--- config.mk ---
export PLATFORM = ihp-sg13g2
export DESIGN_NAME = issue_scheduler
export DESIGN_NICKNAME = d
export VERILOG_FILES = /design/src/rtl/issue_pkg.sv /design/src/rtl/issue_scheduler_scoreboard.sv /design/src/rtl/issue_scheduler.sv
export SDC_FILE = /design/constraint.sdc
export NUM_CORES = 1
export LEC_CHECK = 0
export BUFFER_PORTS_ARGS = -buffer_cell sg13g2_buf_2
export CAP_MARGIN = 10
export CORE_MARGIN = 18
export CORE_UTILIZATION = 52
export CTS_CLUSTER_DIAMETER = 60
export DETAILED_ROUTE_END_ITERATION = 10
export GPL_ROUTABILITY_DRIVEN = 0
export PLACE_DENSITY = 0.87
export SYNTH_ARGS = -nofsm -noshare
export SYNTH_HDL_FRONTEND = slang
export SYNTH_SLANG_ARGS = --single-unit
--- constraint.sdc ---
create_clock -name clk -period 3.5 [get_ports clk]
set_clock_uncertainty 0.15 [all_clocks]
set_input_delay 0.175 -clock clk [delete_from_list [all_inputs] [get_ports clk]]
set_output_delay 0.175 -clock clk [all_outputs]
set_load 0.01 [all_outputs]
--- src/rtl/issue_pkg.sv ---
`default_nettype none
// ============================================================================
// Module      : issue_pkg
// Description : Shared opcode constants, load latency and opcode-class decode
//               helpers for the dual-issue scheduler.
// Revision    : 1.0 - initial release
// ============================================================================
package issue_pkg;

    typedef logic [3:0] opcode_t;

    localparam opcode_t NOP = 4'h0;
    localparam opcode_t LD  = 4'hA;
    localparam opcode_t ST  = 4'hB;
    localparam opcode_t BR  = 4'hD;

    // Cycles from load issue to result; dependents wait LAT_LOAD-1 cycles.
    localparam int LAT_LOAD = 3;

    function automatic logic is_mem(input opcode_t op);
        return (op == LD) || (op == ST);
    endfunction

    function automatic logic is_br(input opcode_t op);
        return (op == BR);
    endfunction

    function automatic logic writes_rd(input opcode_t op);
        return !((op == NOP) || (op == ST) || (op == BR));
    endfunction

    function automatic logic reads_rs1(input opcode_t op);
        return (op != NOP);
    endfunction

    // Stores and branches always consume rs2; only ALU ops honour imm_flag.
    function automatic logic reads_rs2(input opcode_t op, input logic imm);
        logic r;
        case (op)
            NOP, LD: r = 1'b0;
            ST, BR:  r = 1'b1;
            default: r = !imm;
        endcase
        return r;
    endfunction

endpackage
`default_nettype wire

--- src/rtl/issue_scheduler_scoreboard.sv ---
`default_nettype none
// ============================================================================
// Module      : issue_scheduler_scoreboard
// Description : Per-register pending-write counters. A register is busy while
//               its counter is nonzero. Busy lookups use the registered count.
// Ports       : clk, reset (async active-low)
//               set_en[1:0], set_idx[1:0] - load issue, loads LAT_LOAD-1
//               look_idx[5:0]             - register indices to query
//               busy[5:0]                 - busy flag per query
// Revision    : 1.0 - initial release
// ============================================================================
module issue_scheduler_scoreboard #(
    parameter int NUM_REGS = 8,
    parameter int CNT_W    = 2,
    parameter int LAT_LOAD = 3,
    localparam int IDX_W   = $clog2(NUM_REGS)
) (
    input  logic                  clk,
    input  logic                  reset,
    input  logic [1:0]            set_en,
    input  logic [1:0][IDX_W-1:0] set_idx,
    input  logic [5:0][IDX_W-1:0] look_idx,
    output logic [5:0]            busy
);

    localparam logic [CNT_W-1:0] C_LOAD_CNT = CNT_W'(LAT_LOAD - 1);

    logic [CNT_W-1:0] r_cnt [NUM_REGS];

    always_ff @(posedge clk or negedge reset) begin
        if (!reset) begin
            for (int r = 0; r < NUM_REGS; r++) begin
                r_cnt[r] <= '0;
            end
        end else begin
            for (int r = 0; r < NUM_REGS; r++) begin
                if ((set_en[0] && (set_idx[0] == IDX_W'(r))) ||
                    (set_en[1] && (set_idx[1] == IDX_W'(r)))) begin
                    r_cnt[r] <= C_LOAD_CNT;
                end else if (r_cnt[r] != '0) begin
                    r_cnt[r] <= r_cnt[r] - 1'b1;
                end
            end
        end
    end

    generate
        for (genvar i = 0; i < 6; i++) begin : g_lookup
            assign busy[i] = (r_cnt[look_idx[i]] != '0);
        end
    endgenerate

endmodule
`default_nettype wire

--- src/rtl/issue_scheduler.sv ---
`default_nettype none
// ============================================================================
// Module      : issue_scheduler
// Description : Dual-issue in-order scheduler. Checks scoreboard and intra-pair
//               hazards, decides issue per slot, drives stall and flush.
// Ports       : clk, reset (async active-low), is_branch_taken
//               slot n: validn, opcoden, rdn, rs1_n, rs2_n, imm_flagn
//               issue0, issue1, stall, flush
// Revision    : 1.0 - initial release
// ============================================================================
module issue_scheduler
    import issue_pkg::*;
#(
    parameter int NUM_REGS = 8,
    parameter int CNT_W    = 2,
    localparam int IDX_W   = $clog2(NUM_REGS)
) (
    input  logic             clk,
    input  logic             reset,
    input  logic             is_branch_taken,
    input  logic             valid0,
    input  logic [3:0]       opcode0,
    input  logic [IDX_W-1:0] rd0,
    input  logic [IDX_W-1:0] rs1_0,
    input  logic [IDX_W-1:0] rs2_0,
    input  logic             imm_flag0,
    input  logic             valid1,
    input  logic [3:0]       opcode1,
    input  logic [IDX_W-1:0] rd1,
    input  logic [IDX_W-1:0] rs1_1,
    input  logic [IDX_W-1:0] rs2_1,
    input  logic             imm_flag1,
    output logic             issue0,
    output logic             issue1,
    output logic             stall,
    output logic             flush
);

    logic       r_done0;
    logic [5:0] w_busy;
    logic       w_hz0;
    logic       w_hz1;
    logic       w_pair_ok;
    logic       w_wr0;
    logic       w_wr1;

    issue_scheduler_scoreboard #(
        .NUM_REGS (NUM_REGS),
        .CNT_W    (CNT_W),
        .LAT_LOAD (LAT_LOAD)
    ) u_scoreboard (
        .clk      (clk),
        .reset    (reset),
        .set_en   ({issue1 && (opcode1 == LD), issue0 && (opcode0 == LD)}),
        .set_idx  ({rd1, rd0}),
        .look_idx ({rd1, rs2_1, rs1_1, rd0, rs2_0, rs1_0}),
        .busy     (w_busy)
    );

    assign w_wr0 = writes_rd(opcode0);
    assign w_wr1 = writes_rd(opcode1);

    // Scoreboard hazards (RAW on sources, WAW on destination).
    assign w_hz0 = (reads_rs1(opcode0) && w_busy[0]) ||
                   (reads_rs2(opcode0, imm_flag0) && w_busy[1]) ||
                   (w_wr0 && w_busy[2]);
    assign w_hz1 = (reads_rs1(opcode1) && w_busy[3]) ||
                   (reads_rs2(opcode1, imm_flag1) && w_busy[4]) ||
                   (w_wr1 && w_busy[5]);

    // Same-cycle pairing restrictions; only relevant when slot 0 issues now.
    assign w_pair_ok = !issue0 ||
        !((w_wr0 && reads_rs1(opcode1) && (rs1_1 == rd0)) ||
          (w_wr0 && reads_rs2(opcode1, imm_flag1) && (rs2_1 == rd0)) ||
          (w_wr0 && w_wr1 && (rd1 == rd0)) ||
          (is_mem(opcode0) && is_mem(opcode1)) ||
          is_br(opcode1) || is_br(opcode0));

    // Outputs are gated by reset so they read 0 the instant reset asserts.
    assign flush  = reset && is_branch_taken;
    assign issue0 = reset && valid0 && !r_done0 && !is_branch_taken && !w_hz0;
    assign issue1 = reset && valid1 && !is_branch_taken && (issue0 || r_done0) &&
                    !w_hz1 && w_pair_ok;
    assign stall  = reset && !is_branch_taken &&
                    ((valid0 && !r_done0 && !issue0) || (valid1 && !issue1));

    always_ff @(posedge clk or negedge reset) begin
        if (!reset) begin
            r_done0 <= 1'b0;
        end else if (flush || issue1) begin
            r_done0 <= 1'b0;
        end else if (issue0 && valid1) begin
            r_done0 <= 1'b1;
        end
    end

endmodule
`default_nettype wire
==> run metrics, run 1 <==
via count=1557; VDD IR max=about 2300 µV; CP Cell Sequence=buf_2 > buf_1 > nor2b_1 > a221oi_1 > and2_1 > o21ai_1 > and4_1 > a21o_1 > a22oi_1 > buf_2; Port Buffers=36; Tcrit/Tclk final=52.84%; synth warn=1; HP Class=in2reg; RSZ-0062 raised after global routing=false; Net Count, Synth=221; pwr dens=136.1 nW/µm²; main flop type after synthesis=dfrbpq_1; pin count of the biggest net entering global routing=9; Clk Tree Root Cell=buf_4; Power Total=0.4488 mW; Syn Inst Count=188; CORE AREA=between 5000 and 6000 µm²; Peak Freq=0.5407 GHz; CP most frequent cell=buf_2; Final min period=1.850 ns; post-CTS sizing=0; worst path buffer plus inverter count=3; CP Capture Type=output port; Slew @ Worst Pin=0.3930 ns; Yosys top cell area share=28.05%; area grow syn2layout=11.06%; clk sinks=17; top cells by count, synth=a22oi_1 (17), dfrbpq_1 (17), nor2b_1 (13), o21ai_1 (13); Fin. Hold Viols=0; Post-route DRC=0; ant diodes=0; post-synth top area cell=dfrbpq_1; r2r setup slk=between 1.5 and 2 ns; Clock transition at path regs=roughly 0.040 ns; number of cell rows=19; full die area=12450 µm²; CP max stage cell=and4_1; DRT Pass-1 Iters=4; Max-slew headroom=a little over four fifths; total congestion overflow=0; Routed Antenna Nets=0; drt initial violations=roughly 200; critical path depth=10; source of the critical timing path=rd0[0]; status=completed; first-pass GRT wire length=9.756 mm; Die Y=between 100 and 150 µm; Max clock buf depth=2; crit path max fanout=7; Vias/cell=6.711; vias in the first global route=around 1600; startpoint types=input port; delay-heaviest family, CP=simple AND/OR/NAND/NOR gates; total leakage power=144.3 nW; WP data required=3.17 ns; clock latency on the worst-skew pair=0.18 ns; crit path DAT=1.52 ns; R2R Path Start=u_scoreboard.r_cnt[8]; distinct cell type count after synthesis=30; net count reported at finish=264; #FFs+latches synth=17; Routed WL=6.058 mm; sequential fraction of the synthesis area=28.05%; fin. max-slew vios=0; GRT Util Overall=approximately 7%; Wirelength per Cell=26.11 µm; Max-Cap Viols=0; TritonCTS Buffers=5; # IOs=37; Die X=111.6 µm; largest cells by area after synthesis=dfrbpq_1 (28%), mux4_1 (13%), a22oi_1 (6.2%); DP HPWL=roughly 4.9 mm; CTS tree=done; placed cell count=between 200 and 250; Post-CTS Setup Inserts=0; hold buffers post-CTS=0; fillcell total=296; Worst Hold Launch=is_branch_taken; initial antenna violation count=0; Initial Utilization=55.23%; worst setup path category=in2out; max-fanout violation count=0; slowest stage delay, CP=0.25 ns; syn avg cell area=15.80 µm²; Layout Cells excl Fill=232; number of setup violations in the final report=0; Clock H-tree levels=2; Post-Route Setup TNS=0 ns; share of post-route cells with drive strength above 1=22.84%; Syn Std Cell Area=2970 µm²; worst-case reg-to-reg path depth=8; Min-Delay Path Depth=2; Well Taps=0
sequential cells by signal, summed over array words and instances (netlist names):
signal,flops
r_done0,1
u_scoreboard.r_cnt,16
layout by cell type, fill, tap and decap left out, drive strengths merged:
master / netlist / layout
a21o: 2 / 2
mux4: 10 / 10
o21ai: 13 / 13
dfrbpq: 17 / 17
nand2b: 7 / 7
nor2b: 13 / 13
xnor2: 4 / 4
nor4: 8 / 8
a21oi: 4 / 4
nor3: 6 / 6
mux2: 4 / 4
inv: 10 / 13
and3: 10 / 10
nand2: 5 / 5
nand4: 8 / 8
xor2: 6 / 6
buf: 9 / 50
a221oi: 3 / 3
or2: 2 / 2
and2: 7 / 7
nor2: 16 / 16
and4: 2 / 2
nand3: 2 / 2
a22oi: 17 / 17
nand3b: 3 / 3
layout make-up:
| class | count | area [µm²] | share of cell area [%] |
|---|---|---|---|
| clock buffers | 5 | 72.58 | 2.200 |
| clock inverters | 3 | 16.33 | 0.4950 |
| inverters | 10 | 54.43 | 1.650 |
| multi-input cells | 152 | 1931 | 58.53 |
| flip-flops and latches | 17 | 832.8 | 25.25 |
| repair buffers | 45 | 391.9 | 11.88 |
where the power goes:
group / internal, mW / switching [mW]
Sequential: 0.264 / 0.000873
Combinational: 0.0411 / 0.0438
Clock: 0.0549 / 0.0445
logic make-up after synthesis:
logic type	after synthesis	share of synthesized area, %
flip-flops	17	28.05
AO/OA/AOI/OAI	39	13.91
multiplexers	14	15.28
XOR/XNOR	10	4.888
AND/OR/NAND/NOR	89	30.92
buffers and inverters	19	6.965
metal layers:
metal / GRT usage [%] / up-vias / wire length, µm
Metal5: 0 / - / 0
Metal4: 0 / 0 / 164
Metal3: 10.68 / 33 / 2687
Metal2: 18.14 / 709 / 3206
Metal1: - / 815 / -
path summary, 6_finish.rpt:
check                                    endpoint
max in group asynchronous   u_scoreboard.r_cnt[3]
hold / removal                            r_done0
setup / recovery                            stall
setup reg to reg           u_scoreboard.r_cnt[13]
hold reg to reg             u_scoreboard.r_cnt[0]
min in group asynchronous  u_scoreboard.r_cnt[10]
metrics by stage:
stage | setup slack (ns) | hold slack, ns | area, µm² | utilization [%]
after global routing | 1.551 | 0.03732 | 3299 | 61.34
after floorplan | 2.040 | 0.1016 | 2970 | -
after global placement | 1.728 | 0.1147 | 3210 | 59.68
after CTS | 1.668 | 0.03278 | 3299 | 61.34
final | 1.650 | 0.03161 | 3299 | 61.34
after detailed placement | 1.673 | 0.1149 | 3210 | 59.68
Power figures use the tool's default switching activity.
==> run 2: changes to the inputs <==
==> constraint.sdc (replaced) <==
create_clock -name clk -period 1.82 [get_ports clk]
set_clock_uncertainty 0.15 [all_clocks]
set_input_delay 0.091 -clock clk [delete_from_list [all_inputs] [get_ports clk]]
set_output_delay 0.091 -clock clk [all_outputs]
set_load 0.01 [all_outputs]
==> run metrics, run 2 (same netlist as run 1, synthesis figures left out) <==
DP HPWL=5.076 mm (was 4.902 mm); CORE AREA=5378 µm² (unchanged); Max-slew headroom=84.12% (was 84.33%); Clk Tree Root Cell=buf_4 (unchanged); top flop regs=u_scoreboard.r_cnt x16, r_done0 x1 (unchanged); via count=1633 (was 1557); TritonCTS Buffers=5 (unchanged); Clock power frac=22.5% (was 22.2%); RSZ-0062 raised after global routing=false (unchanged); drt initial violations=208 (was 197); clock latency on the worst-skew pair=0.19 ns (was 0.18 ns); commonest non-fill, non-tap cell in the layout=buf_2 (unchanged); DRT Pass-1 Iters=4 (unchanged); sequential share of power=58.3% (was 58.9%); Well Taps=0 (unchanged); vias in the first global route=1606 (was 1568); number of cell rows=19 (unchanged); fin. max-slew vios=0 (unchanged); source of the critical timing path=u_scoreboard.r_cnt[13] (was rd0[0]); startpoint types=flop (was input port); Clock H-tree levels=2 (unchanged); Int Pwr=0.6949 mW (was 0.3595 mW); number of setup violations in the final report=0 (unchanged); share of post-route cells with drive strength above 1=23.50% (was 22.84%); max-fanout violation count=0 (unchanged); first-pass GRT wire length=10.41 mm (was 9.756 mm); switch share=20.22% (was 19.86%); area grow syn2layout=12.89% (was 11.06%); CP Capture Type=output port (unchanged); Switch Pwr=0.1762 mW (was 0.08912 mW); net count reported at finish=266 (was 264); total leakage power=143.2 nW (was 144.3 nW); worst setup path category=reg2out (was in2out); Vias/cell=6.979 (was 6.711); clk sinks=17 (unchanged); # IOs=37 (unchanged); ant diodes=0 (unchanged); status=completed (unchanged); Max clock buf depth=2 (unchanged); Placement Cell Area=3202 µm² (was 3210 µm²); Post-CTS Setup Inserts=0 (unchanged); fillcell total=294 (was 296); crit path max fanout=6 (was 7); crit path DAT=1.42 ns (was 1.52 ns); most frequent cells in the layout=buf_2 (36), a22oi_1 (17), dfrbpq_1 (17) (unchanged); Comb pwr share=19.2% (was 18.9%); Post-route DRC=0 (unchanged); Slew @ Worst Pin=0.3982 ns (was 0.3930 ns); Peak Freq=0.6038 GHz; max FFs per register=16 (unchanged); r2r setup slk=0.18 ns (was 1.85 ns); pin count of the biggest net entering global routing=9 (unchanged); Routed WL=6.273 mm (was 6.058 mm); placed cell count=223 (was 224); pwr dens=259.8 nW/µm² (was 136.1 nW/µm²); total congestion overflow=0 (unchanged); Clock transition at path regs=0.04 ns (about the same); Final min period=1.656 ns; Fin. Hold Viols=0 (unchanged); Port Buffers=36 (unchanged); Wirelength per Cell=26.81 µm (was 26.11 µm); HP Class=in2reg (unchanged); Layout Cells excl Fill=234 (was 232); Routed Antenna Nets=0 (unchanged); Tcrit/Tclk final=about nine tenths; WP data required=1.58 ns (was 3.17 ns); Post-Route Setup TNS=0 ns (unchanged); Max-Cap Viols=0 (unchanged); CTS tree=done (unchanged); Die X=111.6 µm (unchanged); VDD IR max=1789 µV (was 2331 µV); full die area=12450 µm² (unchanged); Worst Hold Launch=rd1[2] (was is_branch_taken); Largest Register=u_scoreboard.r_cnt (unchanged); GRT Util Overall=7.352% (was 6.968%); Initial Utilization=55.23% (unchanged); final instance area=3353 µm² (was 3299 µm²); R2R Path Start=u_scoreboard.r_cnt[13] (was u_scoreboard.r_cnt[8]); Die Y=111.6 µm (unchanged); initial antenna violation count=0 (unchanged)
-- run 2: routing by layer --
layer / track usage (%) / vias to the layer above / wire [µm] / part of all wire [%]
Metal1: - / 820 / - / -
Metal2: 20.12 / 763 / 3381 / 54
Metal3: 10.54 / 48 / 2642 / 42
Metal4: 0 / 2 / 233 / 3.7
Metal5: 0 / - / 16 / 0.26
-- run 2: cell type report --
| cell class | instances | area [µm²] | share of cell area [%] |
|---|---|---|---|
| inverter | 10 | 54.43 | 1.623 |
| sequential | 17 | 832.8 | 24.84 |
| timing repair buffer | 47 | 433.6 | 12.93 |
| clock buffer | 5 | 72.58 | 2.165 |
| clock inverter | 3 | 16.33 | 0.4870 |
| multi-input combinational | 152 | 1943 | 57.95 |
-- run 2: power by group through the flow --
stage	Combinational [mW]	Clock [mW]	Sequential (mW)
finish	0.167	0.196	0.508
global route	0.181	0.217	0.508
detailed placement	0.161	0	0.514
global placement	0.157	0	0.514
floorplan	0.105	0	0.514
CTS	0.165	0.200	0.508
-- run 2: path summary, 6_finish.rpt --
check | cells past startpoint | endpoint
max | 8 | stall
min | 4 | u_scoreboard.r_cnt[11]
max reg2reg | 8 | u_scoreboard.r_cnt[15]
min reg2reg | 1 | u_scoreboard.r_cnt[2]
max in group asynchronous | 3 | u_scoreboard.r_cnt[10]
min in group asynchronous | 2 | u_scoreboard.r_cnt[12]
-- run 2: timing repair --
item,in CTS,in global routing
resized for setup,0,2
hold buffers,3,0
endpoints found under the hold margin,3,0
setup endpoints to repair,0,7
-- run 2: critical path: stages (launching register included) --
cell	delay [ns]
dfrbpq_1	0.20
nor2_2	0.15
mux4_1	0.22
mux2_1	0.11
nor2b_1	0.05
nor4_2	0.16
and2_1	0.16
a22oi_1	0.08
buf_2	0.10
-- run 2: per-stage QoR --
| stage | util, % | setup WS [ns] | hold WS [ns] | total power, mW |
|---|---|---|---|---|
| after floorplan | - | 0.4383 | 0.02224 | 0.6188 |
| after global placement | 59.55 | 0.2251 | 0.1121 | 0.6711 |
| after detailed placement | 59.55 | 0.1922 | 0.1187 | 0.6745 |
| after CTS | 62.11 | 0.06740 | 0.05053 | 0.8728 |
| after global routing | 62.35 | 0.02809 | 0.06935 | 0.9061 |
| final | 62.35 | 0.1639 | 0.05702 | 0.8712 |
